File: config.mk
export PLATFORM = asap7
export DESIGN_NAME = vend_dispenser
export DESIGN_NICKNAME = d
export VERILOG_FILES = /design/src/rtl/vend_pkg.sv /design/src/rtl/vend_req_fifo.sv /design/src/rtl/vend_dispenser.sv
export SDC_FILE = /design/constraint.sdc
export NUM_CORES = 1
export LEC_CHECK = 0
export BUFFER_PORTS_ARGS = -buffer_cell BUFx2_ASAP7_75t_R
export CAP_MARGIN = 20
export CORE_MARGIN = 1.2
export CORE_UTILIZATION = 25
export CORNER = TC
export CTS_CLUSTER_DIAMETER = 20
export DETAILED_ROUTE_END_ITERATION = 12
export GPL_TIMING_DRIVEN = 0
export PLACE_DENSITY = 0.43
export SETUP_SLACK_MARGIN = 2.0
export SLEW_MARGIN = 40
export SYNTH_ARGS = -nofsm -noshare
export SYNTH_HDL_FRONTEND = slang
export SYNTH_SLANG_ARGS = --single-unit
File: constraint.sdc
# times in ps, capacitances in fF
create_clock -name clk -period 745 [get_ports clk]
set_input_delay 0 -clock clk [delete_from_list [all_inputs] [get_ports clk]]
set_output_delay 0 -clock clk [all_outputs]
set_load 10 [all_outputs]
File: src/rtl/vend_pkg.sv
// Shared types and constants for the vending dispenser back end.
package vend_pkg;

  localparam int ITEM_W     = 4;
  localparam int COIN_VALUE = 5;

  typedef enum logic [1:0] {
    IDLE,
    MOTOR,
    COIN,
    DONE
  } state_t;

  typedef struct packed {
    logic              change;
    logic [ITEM_W-1:0] item;
  } req_t;

  function automatic logic is_onehot(input logic [ITEM_W-1:0] v);
    return (v != '0) && ((v & (v - 1'b1)) == '0);
  endfunction

endpackage

File: src/rtl/vend_req_fifo.sv
// Request queue: synchronous FIFO with combinational read of the head entry.
module vend_req_fifo #(
  parameter int DEPTH = 4,
  parameter int WIDTH = 5
) (
  input  logic                     clk,
  input  logic                     rst_n,
  input  logic                     push,
  input  logic                     pop,
  input  logic [WIDTH-1:0]         wdata,
  output logic [WIDTH-1:0]         rdata,
  output logic                     full,
  output logic                     empty,
  output logic [$clog2(DEPTH):0]   count
);

  localparam int AW = $clog2(DEPTH);
  localparam int CW = AW + 1;

  logic [WIDTH-1:0] mem [DEPTH];
  logic [AW-1:0]    wr_ptr;
  logic [AW-1:0]    rd_ptr;
  logic [CW-1:0]    cnt;
  logic             do_push;
  logic             do_pop;

  assign full    = (cnt == CW'(DEPTH));
  assign empty   = (cnt == '0);
  assign count   = cnt;
  assign rdata   = mem[rd_ptr];
  assign do_pop  = pop && !empty;
  // A full queue still accepts a push when the head leaves in the same cycle.
  assign do_push = push && (!full || do_pop);

  // NOTE: storage has no reset; only pointers and count define validity.
  always_ff @(posedge clk) begin
    if (do_push) mem[wr_ptr] <= wdata;
  end

  always_ff @(posedge clk or negedge rst_n) begin
    if (!rst_n) begin
      wr_ptr <= '0;
      rd_ptr <= '0;
      cnt    <= '0;
    end else begin
      if (do_push) wr_ptr <= wr_ptr + 1'b1;
      if (do_pop)  rd_ptr <= rd_ptr + 1'b1;
      case ({do_push, do_pop})
        2'b10:   cnt <= cnt + 1'b1;
        2'b01:   cnt <= cnt - 1'b1;
        default: cnt <= cnt;
      endcase
    end
  end

endmodule

File: src/rtl/vend_dispenser.sv
// Vend actuator controller: queues requests, drives the item motor, then
// handshakes one change coin from the hopper.
module vend_dispenser
  import vend_pkg::*;
#(
  parameter int FIFO_DEPTH     = 4,
  parameter int MOTOR_CYCLES   = 8,
  parameter int HOPPER_TIMEOUT = 64
) (
  input  logic              clk,
  input  logic              rst_n,
  input  logic              product_in,
  input  logic              change_in,
  input  logic [ITEM_W-1:0] item_no,
  input  logic              hopper_ack,
  output logic [ITEM_W-1:0] motor_en,
  output logic              hopper_req,
  output logic              vend_done,
  output logic              busy,
  output logic              overflow,
  output logic              bad_item,
  output logic              fault
);

  localparam int CW  = $clog2(FIFO_DEPTH) + 1;
  localparam int MCW = $clog2(MOTOR_CYCLES + 1);
  localparam int TCW = $clog2(HOPPER_TIMEOUT + 1);

  state_t         state, state_d;
  req_t           wr_req, rd_req, cur_req, cur_d;
  logic [MCW-1:0] motor_cnt, motor_cnt_d;
  logic [TCW-1:0] to_cnt, to_cnt_d;
  logic           fault_set;

  logic           fifo_full, fifo_empty;
  logic [CW-1:0]  fifo_count, count_next;
  logic           item_ok, req_valid, pop, push_acc;

  assign item_ok   = is_onehot(item_no);
  assign req_valid = product_in && item_ok;
  assign pop       = (state == IDLE) && !fifo_empty;
  assign push_acc  = req_valid && (!fifo_full || pop);
  assign wr_req    = '{change: change_in, item: item_no};

  vend_req_fifo #(
    .DEPTH (FIFO_DEPTH),
    .WIDTH ($bits(req_t))
  ) u_fifo (
    .clk   (clk),
    .rst_n (rst_n),
    .push  (req_valid),
    .pop   (pop),
    .wdata (wr_req),
    .rdata (rd_req),
    .full  (fifo_full),
    .empty (fifo_empty),
    .count (fifo_count)
  );

  // Queue occupancy after this edge, so busy can be registered without lag.
  always_comb begin
    count_next = fifo_count;
    if (push_acc && !pop)      count_next = fifo_count + 1'b1;
    else if (!push_acc && pop) count_next = fifo_count - 1'b1;
  end

  // NOTE: every signal gets a default first so no path infers a latch.
  always_comb begin
    state_d     = state;
    motor_cnt_d = motor_cnt;
    to_cnt_d    = to_cnt;
    cur_d       = cur_req;
    fault_set   = 1'b0;
    case (state)
      IDLE: begin
        if (pop) begin
          cur_d       = rd_req;
          motor_cnt_d = MCW'(MOTOR_CYCLES);
          state_d     = MOTOR;
        end
      end
      MOTOR: begin
        motor_cnt_d = motor_cnt - 1'b1;
        if (motor_cnt == MCW'(1)) begin
          to_cnt_d = '0;
          state_d  = cur_req.change ? COIN : DONE;
        end
      end
      COIN: begin
        to_cnt_d = to_cnt + 1'b1;
        // Ack wins over a timeout landing in the same cycle.
        if (hopper_ack) begin
          to_cnt_d = '0;
          state_d  = DONE;
        end else if (to_cnt_d == TCW'(HOPPER_TIMEOUT)) begin
          to_cnt_d  = '0;
          fault_set = 1'b1;
          state_d   = DONE;
        end
      end
      DONE:    state_d = IDLE;
      default: state_d = IDLE;
    endcase
  end

  // NOTE: sequential state uses non-blocking assignments only.
  always_ff @(posedge clk or negedge rst_n) begin
    if (!rst_n) begin
      state      <= IDLE;
      cur_req    <= '0;
      motor_cnt  <= '0;
      to_cnt     <= '0;
      motor_en   <= '0;
      hopper_req <= 1'b0;
      vend_done  <= 1'b0;
      busy       <= 1'b0;
      overflow   <= 1'b0;
      bad_item   <= 1'b0;
      fault      <= 1'b0;
    end else begin
      state      <= state_d;
      cur_req    <= cur_d;
      motor_cnt  <= motor_cnt_d;
      to_cnt     <= to_cnt_d;
      motor_en   <= (state_d == MOTOR) ? cur_d.item : '0;
      hopper_req <= (state_d == COIN);
      vend_done  <= (state_d == DONE);
      busy       <= (state_d != IDLE) || (count_next != '0);
      overflow   <= req_valid && fifo_full && !pop;
      bad_item   <= product_in && !item_ok;
      if (fault_set) fault <= 1'b1;
    end
  end

endmodule

; ---- Word-level counts from Yosys, hierarchy flattened
; Memories as Yosys holds them, arrays and structs flattened.
; Index checks and enable logic that the tools add are counted.
[op_classes]
n_mux = 23
n_bitwise = 1
n_eq_ne = 13
n_addsub = 7
n_reduce_logical = 31
[op_table]
columns = op, count
row1 = 7-bit 2-to-1 mux, 3
row2 = 4-bit 2-to-1 mux, 4
row3 = 7-bit case mux with 2 select lines, 1
row4 = 1-bit logical AND, 11
row5 = "2-bit == test, second input constant", 5
row6 = 2-bit 2-to-1 mux, 4
row7 = 2-bit case mux with 4 select lines, 1
row8 = 4-bit case mux with 2 select lines, 1
row9 = 2-bit nonzero test, 4
row10 = "4-bit by 1-bit subtractor with 4-bit output, second input constant", 2
row11 = "7-bit by 1-bit adder with 7-bit output, second input constant", 1
row12 = "7-bit == test, second input constant", 1
row13 = "2-bit by 1-bit == test with 1-bit output, second input constant", 3
row14 = 1-bit 2-to-1 mux, 6
row15 = 3-bit 2-to-1 mux, 2
row16 = 3-bit case mux with 2 select lines, 1
row17 = 2-bit AND reduction, 3
row18 = 1-bit zero test, 5
row19 = "2-bit by 1-bit adder with 2-bit output, second input constant", 2
row20 = 4-bit AND, 1
row21 = "4-bit by 1-bit == test with 1-bit output, second input constant", 1
row22 = 4-bit zero test, 1
row23 = "2-bit != test, second input constant", 2
row24 = 4-bit nonzero test, 1
row25 = 7 further kinds, 9
[totals]
inputBits = 9
n_memories = 1
output_inout_bits = 10
regBits = 35
ramBits = 20
[mem_list]
columns = name, words, width, rd, rd_ports_with_merged_regs, write_ports, line
row1 = u_fifo.mem, 4, 5, 1, 0, 1, vend_req_fifo.sv:20  ; logic [WIDTH-1:0] mem [DEPTH];

; ---- Depth between registers and ports, before layout
; Gate-level depths: netlist of the first run.
[logic_depth]
word_depth = 12
ltp_mapped = 8

; ---- Modules after synthesis
; From an unflattened synthesis of the first run, not the netlist that was laid out.
[unflattened]
cells_unflattened = 311
area_unflattened_um2 = 42.953
[by_module_without_submodules]
columns = module, seq_area_each_um2, cells_each, n_inst, area_per_inst_um2
row1 = vend_dispenser, 10.614, 158, 1, 22.541
row2 = vend_req_fifo, 8.486, 153, 1, 20.412

; ---- Worst setup path after synthesis of the first run
; No wires, ideal clock.
[synth_path]
kind = register -> register
startpoint = register state[1]
endpoint = memory u_fifo.mem[0][4]
path_buffers = 0
t_arrival_ps = 246.6
stages_incl_launch_ff = 6
path_slack_ps = 480.6
cell_sequence = DFFASRHQNx1 > AND2x4 > OR4x2 > AND3x1 > NAND2x2 > OA21x2
[synth_via]
elab_chain_cells = 7
[synth_rtl]
columns = element, line
row1 = from (decl), vend_dispenser.sv:29  ; state_t state, state_d;
row2 = from (signal assigned), vend_dispenser.sv:121  ; state <= state_d;
row3 = 2-bit zero test, vend_dispenser.sv:41  ; assign pop = (state == IDLE) && !fifo_empty;
row4 = 1-bit logical AND, vend_dispenser.sv:41
row5 = 1-bit logical AND, vend_req_fifo.sv:31  ; assign do_pop = pop && !empty;
row6 = 1-bit logical OR, vend_req_fifo.sv:33  ; assign do_push = push && (!full || do_pop);
row7 = 1-bit logical AND, vend_req_fifo.sv:33
row8 = 1-bit 2-to-1 mux, vend_req_fifo.sv:37  ; if (do_push) mem[wr_ptr] <= wdata;
row9 = 1-bit 2-to-1 mux (implied by the code), vend_req_fifo.sv:37
row10 = to (decl), vend_req_fifo.sv:20
; Every way passes these cells.

; ---- Worst setup path in the final report of the first run
; Same ends and word-level chain as after synthesis.

==> metrics.csv, run 1 <==
stage;metric;value;unit
timing;f_max;3.32;GHz
worst_setup_path;WS Path Type;reg2reg;
floorplanning;die height;15.1;um
synthesis;Seq/Total Area, Yosys;47.3;%
final_layout;Multi-input gate area;17.9;um^2
power_and_ir_drop;maximum VDD drop;1.44;mV
global_route;GRT overflow;0;
floorplanning;io pins;19;
global_route;vias in the first global route;2522;
worst_setup_path;CP required;797;ps
synthesis;YS warnings;1;
cts;CTS tree;done;
floorplanning;Initial Util;25.7;%
cts;CTS Sinks;55;
synthesis;Top FF cell, synth;DFFASRHQNx1;
routing;Vias/cell;5.78;
global_route;largest net degree at the start of global routing;36;
final_layout;share of layout cells above drive strength 1;30.4;%
cts;Clock Path Buffers;2;
worst_setup_path;worst stage delay on the critical path;87;ps
synthesis;Seq cells post-synth;55;
final_layout;total area of sequential cells;19.1;um^2
worst_setup_path;crit-path cells;AND2x4 > OR4x2 > AND3x1 > NAND2x2 > OA21x2 > BUFx2;
power_and_ir_drop;PnR Total Power;0.000390;W
timing;worst slew pin tran;157;ps
floorplanning;die area;228;um^2
global_route;M3 Use GR;8.51;%
routing;via count;2659;
final_layout;design area;48.0;um^2
synthesis;Syn Std Cell Area;40.4;um^2
timing;Slew headroom;50.9;%
cts;hold_buf cts;18;
routing;1st-pass router iterations;3;
timing;pins over their slew limit;0;
synthesis;Synth cell types;40;
routing;routed wire length per instance;1.67;um
power_and_ir_drop;P_leak;34.9;nW
worst_setup_path;CP Data Arrival Time;353;ps
global_route;global-route wire length before repair;1270;um
synthesis;FFs w/ async S/R, synth;63.6;%
timing;# setup viols final;0;
final_layout;# diodes;0;
min_path;worst min-delay path category;in2reg;
floorplanning;core area;157;um^2
final_layout;Final nets;376;
routing;Total Wirelength;768;um
worst_setup_path;Crit. End Element;register;
synthesis;Yosys top cell area share;32.9;%
cts;Clock Tree Root;BUFx4;
timing;setup TNS;0;ps
timing;final hold vios;0;
final_layout;filler instances;780;
synthesis;Syn Inst Count;290;
global_route;M2 Use GR;10.1;%
final_layout;area grow syn2layout;18.7;%
timing;Final period util;40.4;%
floorplanning;Die W;15.1;um
cts;Reg clk slew, reported paths;31;ps
final_layout;Layout Utilization;30.6;%
cts;Resized cells post-CTS;0;
floorplanning;Std-Cell Rows;46;
cts;Clock Latency Late Sink;61;ps
outcome;status;completed;
synthesis;Yosys top cell by area;DFFASRHQNx1;
placed_design;post-DP HPWL;548;um
cts;number of CTS-inserted buffers;5;
routing;starting DRC count in detailed routing;71;
routing;Final ANT Viol Nets;0;
min_path;hold depth;5;
timing;RSZ-0062 raised after global routing;false;
worst_setup_path;R2R depth;6;
global_route;gr usage total;4.39;%
worst_setup_path;CP max FO;7;
flow_run;Max-Cap Viols;0;
worst_setup_path;critical path launch point type;register;
timing;minimum clock period;301;ps
power_and_ir_drop;P per Cell Area;8130;nW/um^2
worst_setup_path;slowest cell on the critical path;DFFASRHQNx1;
global_route;GR peak layer;M2;
timing;worst clock skew;4.35;ps
synthesis;Synth area leaders;DFFASRHQNx1 (33%), DFFHQNx1 (14%), AND3x1 (6.7%);
cts;Post-CTS Setup Bufs;0;
global_route;M4 Track Usage GR;1.09;%
routing;DRC viols;0;
cts;H-tree levels;2;
placed_design;Port Buffers;18;
synthesis;Mean Syn Cell Area;0.139;um^2
placed_design;RePlAce Congestion;0.533;
placed_design;placed cell areas;45.9;um^2
## critical path, delay by kind of cell (launching register included)
kind                   cells  cell delay, ps
AOI/OAI and AO/OA          1              26
buffers and inverters      1              17
DFF                        1              87
and+or+nand+nor            4             160
## cell usage after synthesis (7+ instances only)
cell type    number
INVx1            45
DFFASRHQNx1      35
AND3x1           31
AO21x1           28
DFFHQNx1         20
NAND2x1          18
OR3x1            14
OA21x2           13
OA211x2          11
AND2x2            9
NOR2x1            8
AOI21x1           7
## power breakdown
group / switching, W / internal [W] / total (W) / leakage (nW)
logic: 0.0000934 / 0.0000860 / 0.000179 / 23.6
registers: 0.0000248 / 0.000141 / 0.000165 / 10.5
clock network: 0.0000291 / 0.0000159 / 0.0000449 / 0.887
total: 0.000147 / 0.000242 / 0.000390 / 34.9
## area by class of cell
type / count / area share (%)
Sequential cell: 55 / 39.8
Timing Repair Buffer: 36 / 5.47
Buffer: 11 / 2.65
Clock inverter: 2 / 0.304
Tie cell: 35 / 3.19
Clock buffer: 6 / 1.31
Multi-Input combinational cell: 177 / 37.4
Inverter: 46 / 4.29
Tap cell: 92 / 5.59
## cells in the final DEF (no fill, tap or decap), drive strengths merged
master and n:
NOR2 9, AO32 1, OA211 11, DFFHQN 20, DFFASRHQN 35, OR3 14
AND4 2, TIEHI 35, OA22 1, AND2 11, AO221 1, AOI21 7
OR2 5, BUF 53, INV 48, OAI22 1, AND3 33, OR4 2
AND5 3, XNOR2 5, AO21 28, XOR2 1, OA21 13, NOR3 1
OAI21 4, OR5 1, NAND2 22, OA31 1
## cell families after synthesis
logic type	count (synthesis)	share of synthesized area, %
XOR/XNOR	6	2.42
flip-flops	55	47.3
AO/OA/AOI/OAI	68	17.6
AND/OR/NAND/NOR	103	24.3
buffers and inverters	57	8.23
other	1	0.108
## metal layers
metal  vias to the layer above  wire (um)
M1                        1082          -
M2                        1489        350
M3                          71        367
M4                          17         30
M5                           0         20
M6                           0          0
M7                           -          0
## stage by stage
step           setup slack (ps)  instances  hold slack [ps]
2_1_floorplan               481        324            -21.2
3_3_place_gp                460        434             29.1
3_5_place_dp                460        434             29.4
4_1_cts                     441        460             2.84
5_1_grt                     429        460             3.18
6_report                    444        460             2.74
## sequential cells by signal, indices dropped and copies added (netlist names)
| signal | count |
|---|---|
| bad_item | 1 |
| busy | 1 |
| cur_req | 5 |
| fault | 1 |
| hopper_req | 1 |
| motor_cnt | 4 |
| motor_en | 4 |
| overflow | 1 |
| state | 2 |
| to_cnt | 7 |
| u_fifo.count | 3 |
| u_fifo.mem | 20 |
| u_fifo.rd_ptr | 2 |
| u_fifo.wr_ptr | 2 |
| vend_done | 1 |
## final timing paths
path                               endpoint        startpoint  slack [ps]
hold / removal             u_fifo.mem[0][2]        item_no[2]           3
min in group asynchronous         to_cnt[3]             rst_n           9
hold reg to reg            u_fifo.mem[2][2]  u_fifo.mem[2][2]          55
setup / recovery           u_fifo.mem[0][4]          state[1]         444
max in group asynchronous  u_fifo.wr_ptr[0]             rst_n         702
setup reg to reg           u_fifo.mem[0][4]          state[1]         444
No activity file was read; power rests on OpenSTA's default activity.
==> run 2: changes to the inputs <==
--- a/config.mk
+++ b/config.mk
@@ -13,7 +13,7 @@
 export CTS_CLUSTER_DIAMETER = 20
 export DETAILED_ROUTE_END_ITERATION = 12
 export GPL_TIMING_DRIVEN = 0
-export PLACE_DENSITY = 0.43
+export PLACE_DENSITY = 0.44
 export SETUP_SLACK_MARGIN = 2.0
 export SLEW_MARGIN = 40
 export SYNTH_ARGS = -nofsm -noshare
==> constraint.sdc (replaced) <==
# times in ps, capacitances in fF
create_clock -name clk -period 266 [get_ports clk]
set_input_delay 0 -clock clk [delete_from_list [all_inputs] [get_ports clk]]
set_output_delay 0 -clock clk [all_outputs]
set_load 10 [all_outputs]
==> metrics.csv, run 2 (synthesis gave the netlist of run 1 again) <==
stage;metric;value;unit
outcome;status;completed;
final_layout;filler instances;790;
power_and_ir_drop;PnR Total Power;0.00112;W
timing;Final period util;97.3;%
final_layout;share of layout cells above drive strength 1;34.0;%
final_layout;biggest registers after layout;u_fifo.mem x20, to_cnt x7, cur_req x5;
routing;via count;2686;
worst_setup_path;CP Data Arrival Time;308;ps
final_layout;Finished Layout Cells;474;
floorplanning;Initial Util;25.7;%
floorplanning;io pins;19;
final_layout;Layout Utilization;31.6;%
timing;Hold WS;2.45;ps
final_layout;commonest non-fill, non-tap cell in the layout;INVx1;
floorplanning;Std-Cell Rows;46;
timing;worst slew pin tran;159;ps
timing;setup TNS;0;ps
routing;Final ANT Viol Nets;0;
final_layout;total area of sequential cells;19.1;um^2
worst_setup_path;worst reg2reg path startpoint;state[0];
timing;pins over their slew limit;0;
routing;DRC viols;0;
worst_setup_path;Crit. End Element;register;
worst_setup_path;R2R setup slack;7;ps
global_route;global-route wire length before repair;1280;um
final_layout;Top reg by flops;u_fifo.mem;
worst_setup_path;CP endpoint;u_fifo.wr_ptr[1];
final_layout;Multi-input gate area;18.2;um^2
floorplanning;Die W;15.1;um
cts;CTS tree;done;
global_route;vias in the first global route;2564;
power_and_ir_drop;P_leak;38.2;nW
global_route;largest net degree at the start of global routing;36;
cts;Clock Path Buffers;2;
floorplanning;die height;15.1;um
routing;starting DRC count in detailed routing;54;
worst_setup_path;CP required;315;ps
routing;Total Wirelength;783;um
global_route;gr usage total;4.45;%
cts;number of CTS-inserted buffers;5;
timing;RSZ-0062 raised after global routing;true;
routing;1st-pass router iterations;4;
routing;M4 wire length;31;um
final_layout;area grow syn2layout;22.6;%
cts;H-tree levels;2;
timing;Slew headroom;50.4;%
routing;M3 routed WL;374;um
worst_setup_path;Critical Path Source;state[0];
timing;worst clock skew;5.36;ps
final_layout;Final nets;390;
worst_setup_path;R2R Path End;u_fifo.wr_ptr[1];
timing;# setup viols final;0;
worst_setup_path;critical path launch point type;register;
routing;Vias/cell;5.67;
global_route;GRT overflow;0;
worst_setup_path;R2R depth;6;
timing;minimum clock period;259;ps
flow_run;Max-Cap Viols;0;
placed_design;RePlAce Congestion;0.519;
timing;final hold vios;0;
worst_setup_path;CP max FO;8;
placed_design;Port Buffers;18;
cts;CTS Sinks;55;
placed_design;placed cells;434;
routing;routed wire length per instance;1.65;um
cts;Reg clk slew, reported paths;35;ps
timing;f_max;3.86;GHz
final_layout;commonest non-fill, non-tap cells in the layout;INVx1 (45), BUFx2 (40), DFFASRHQNx1 (35), TIEHIx1 (35), AO21x1 (28);
min_path;worst min-delay path category;in2reg;
floorplanning;core area;157;um^2
placed_design;post-DP HPWL;545;um
cts;Clock Latency Late Sink;63;ps
final_layout;Largest register FFs;20;
cts;Clock Tree Root;BUFx4;
floorplanning;die area;228;um^2
final_layout;# diodes;0;
worst_setup_path;WS Path Type;reg2reg;
power_and_ir_drop;P per Cell Area;22700;nW/um^2
power_and_ir_drop;maximum VDD drop;3.70;mV
routing;routed length on M2;359;um
[run 2: cell count changes in the layout (fill, tap and decap cells not counted)]
cell,change
AND3x4,+1
INVx6,+3
BUFx4f,-2
AND3x1,-4
BUFx6f,+1
AND3x2,+3
BUFx2,+1
OR2x2,-1
INVx3,-2
BUFx3,+13
OR2x6,+1
[run 2: final cells by class]
class	instances	share of cell area, %
multi-input combinational	177	36.7
buffer	10	2.44
clock inverter	3	0.707
timing repair buffer	51	7.92
tie	35	3.09
tap	92	5.42
inverter	46	4.15
clock buffer	5	1.03
sequential	55	38.6
[run 2: per-stage QoR]
stage          instance area (um^2)  worst slack [ps]
6_report                       49.5              7.13
5_1_grt                        49.5           0.00902
4_1_cts                        48.7              3.27
3_5_place_dp                   45.9             -19.5
3_3_place_gp                   45.9             -17.6
2_1_floorplan                  41.9              2.21
[run 2: repair_timing]
action / CTS / global route
setup buffers: 6 / 8
endpoints found under the hold margin: 62 / 0
gates resized for setup: 5 / 1
hold buffers: 19 / 0
pin swaps: 2 / 5
setup endpoints to repair: 29 / 23
[run 2: metal layers]
metal	global-route usage [%]	up-vias	share of wire [%]
M5	1.26	0	2.2
M6	0	0	0
M2	10.3	1492	46
M4	1.54	15	4.0
M3	8.63	67	48
M1	-	1112	-
M7	0	-	0
[run 2: how the worst min path moves through the flow]
stage / from / endpoint / slack (ps) / cells after the start
global route: item_no[2] / u_fifo.mem[2][2] / 0.1 / 5
global placement: product_in / bad_item / 29 / 2
CTS: item_no[2] / u_fifo.mem[2][2] / 0.7 / 5
detailed placement: product_in / bad_item / 29 / 2
finish: item_no[2] / u_fifo.mem[2][2] / 2 / 5
floorplan: rst_n / bad_item / -21 / 0
[run 2: critical path: stages (launching register included)]
cell	delay [ps]
DFFASRHQNx1	65
BUFx6f	25
AND2x4	21
OR4x2	53
BUFx3	26
AND3x1	22
XNOR2x2	31
[run 2: power breakdown]
part	total (W)	internal, W	switching (W)
combinational	0.000526	0.000259	0.000267
clock	0.000135	0.0000427	0.0000920
sequential	0.000461	0.000393	0.0000676
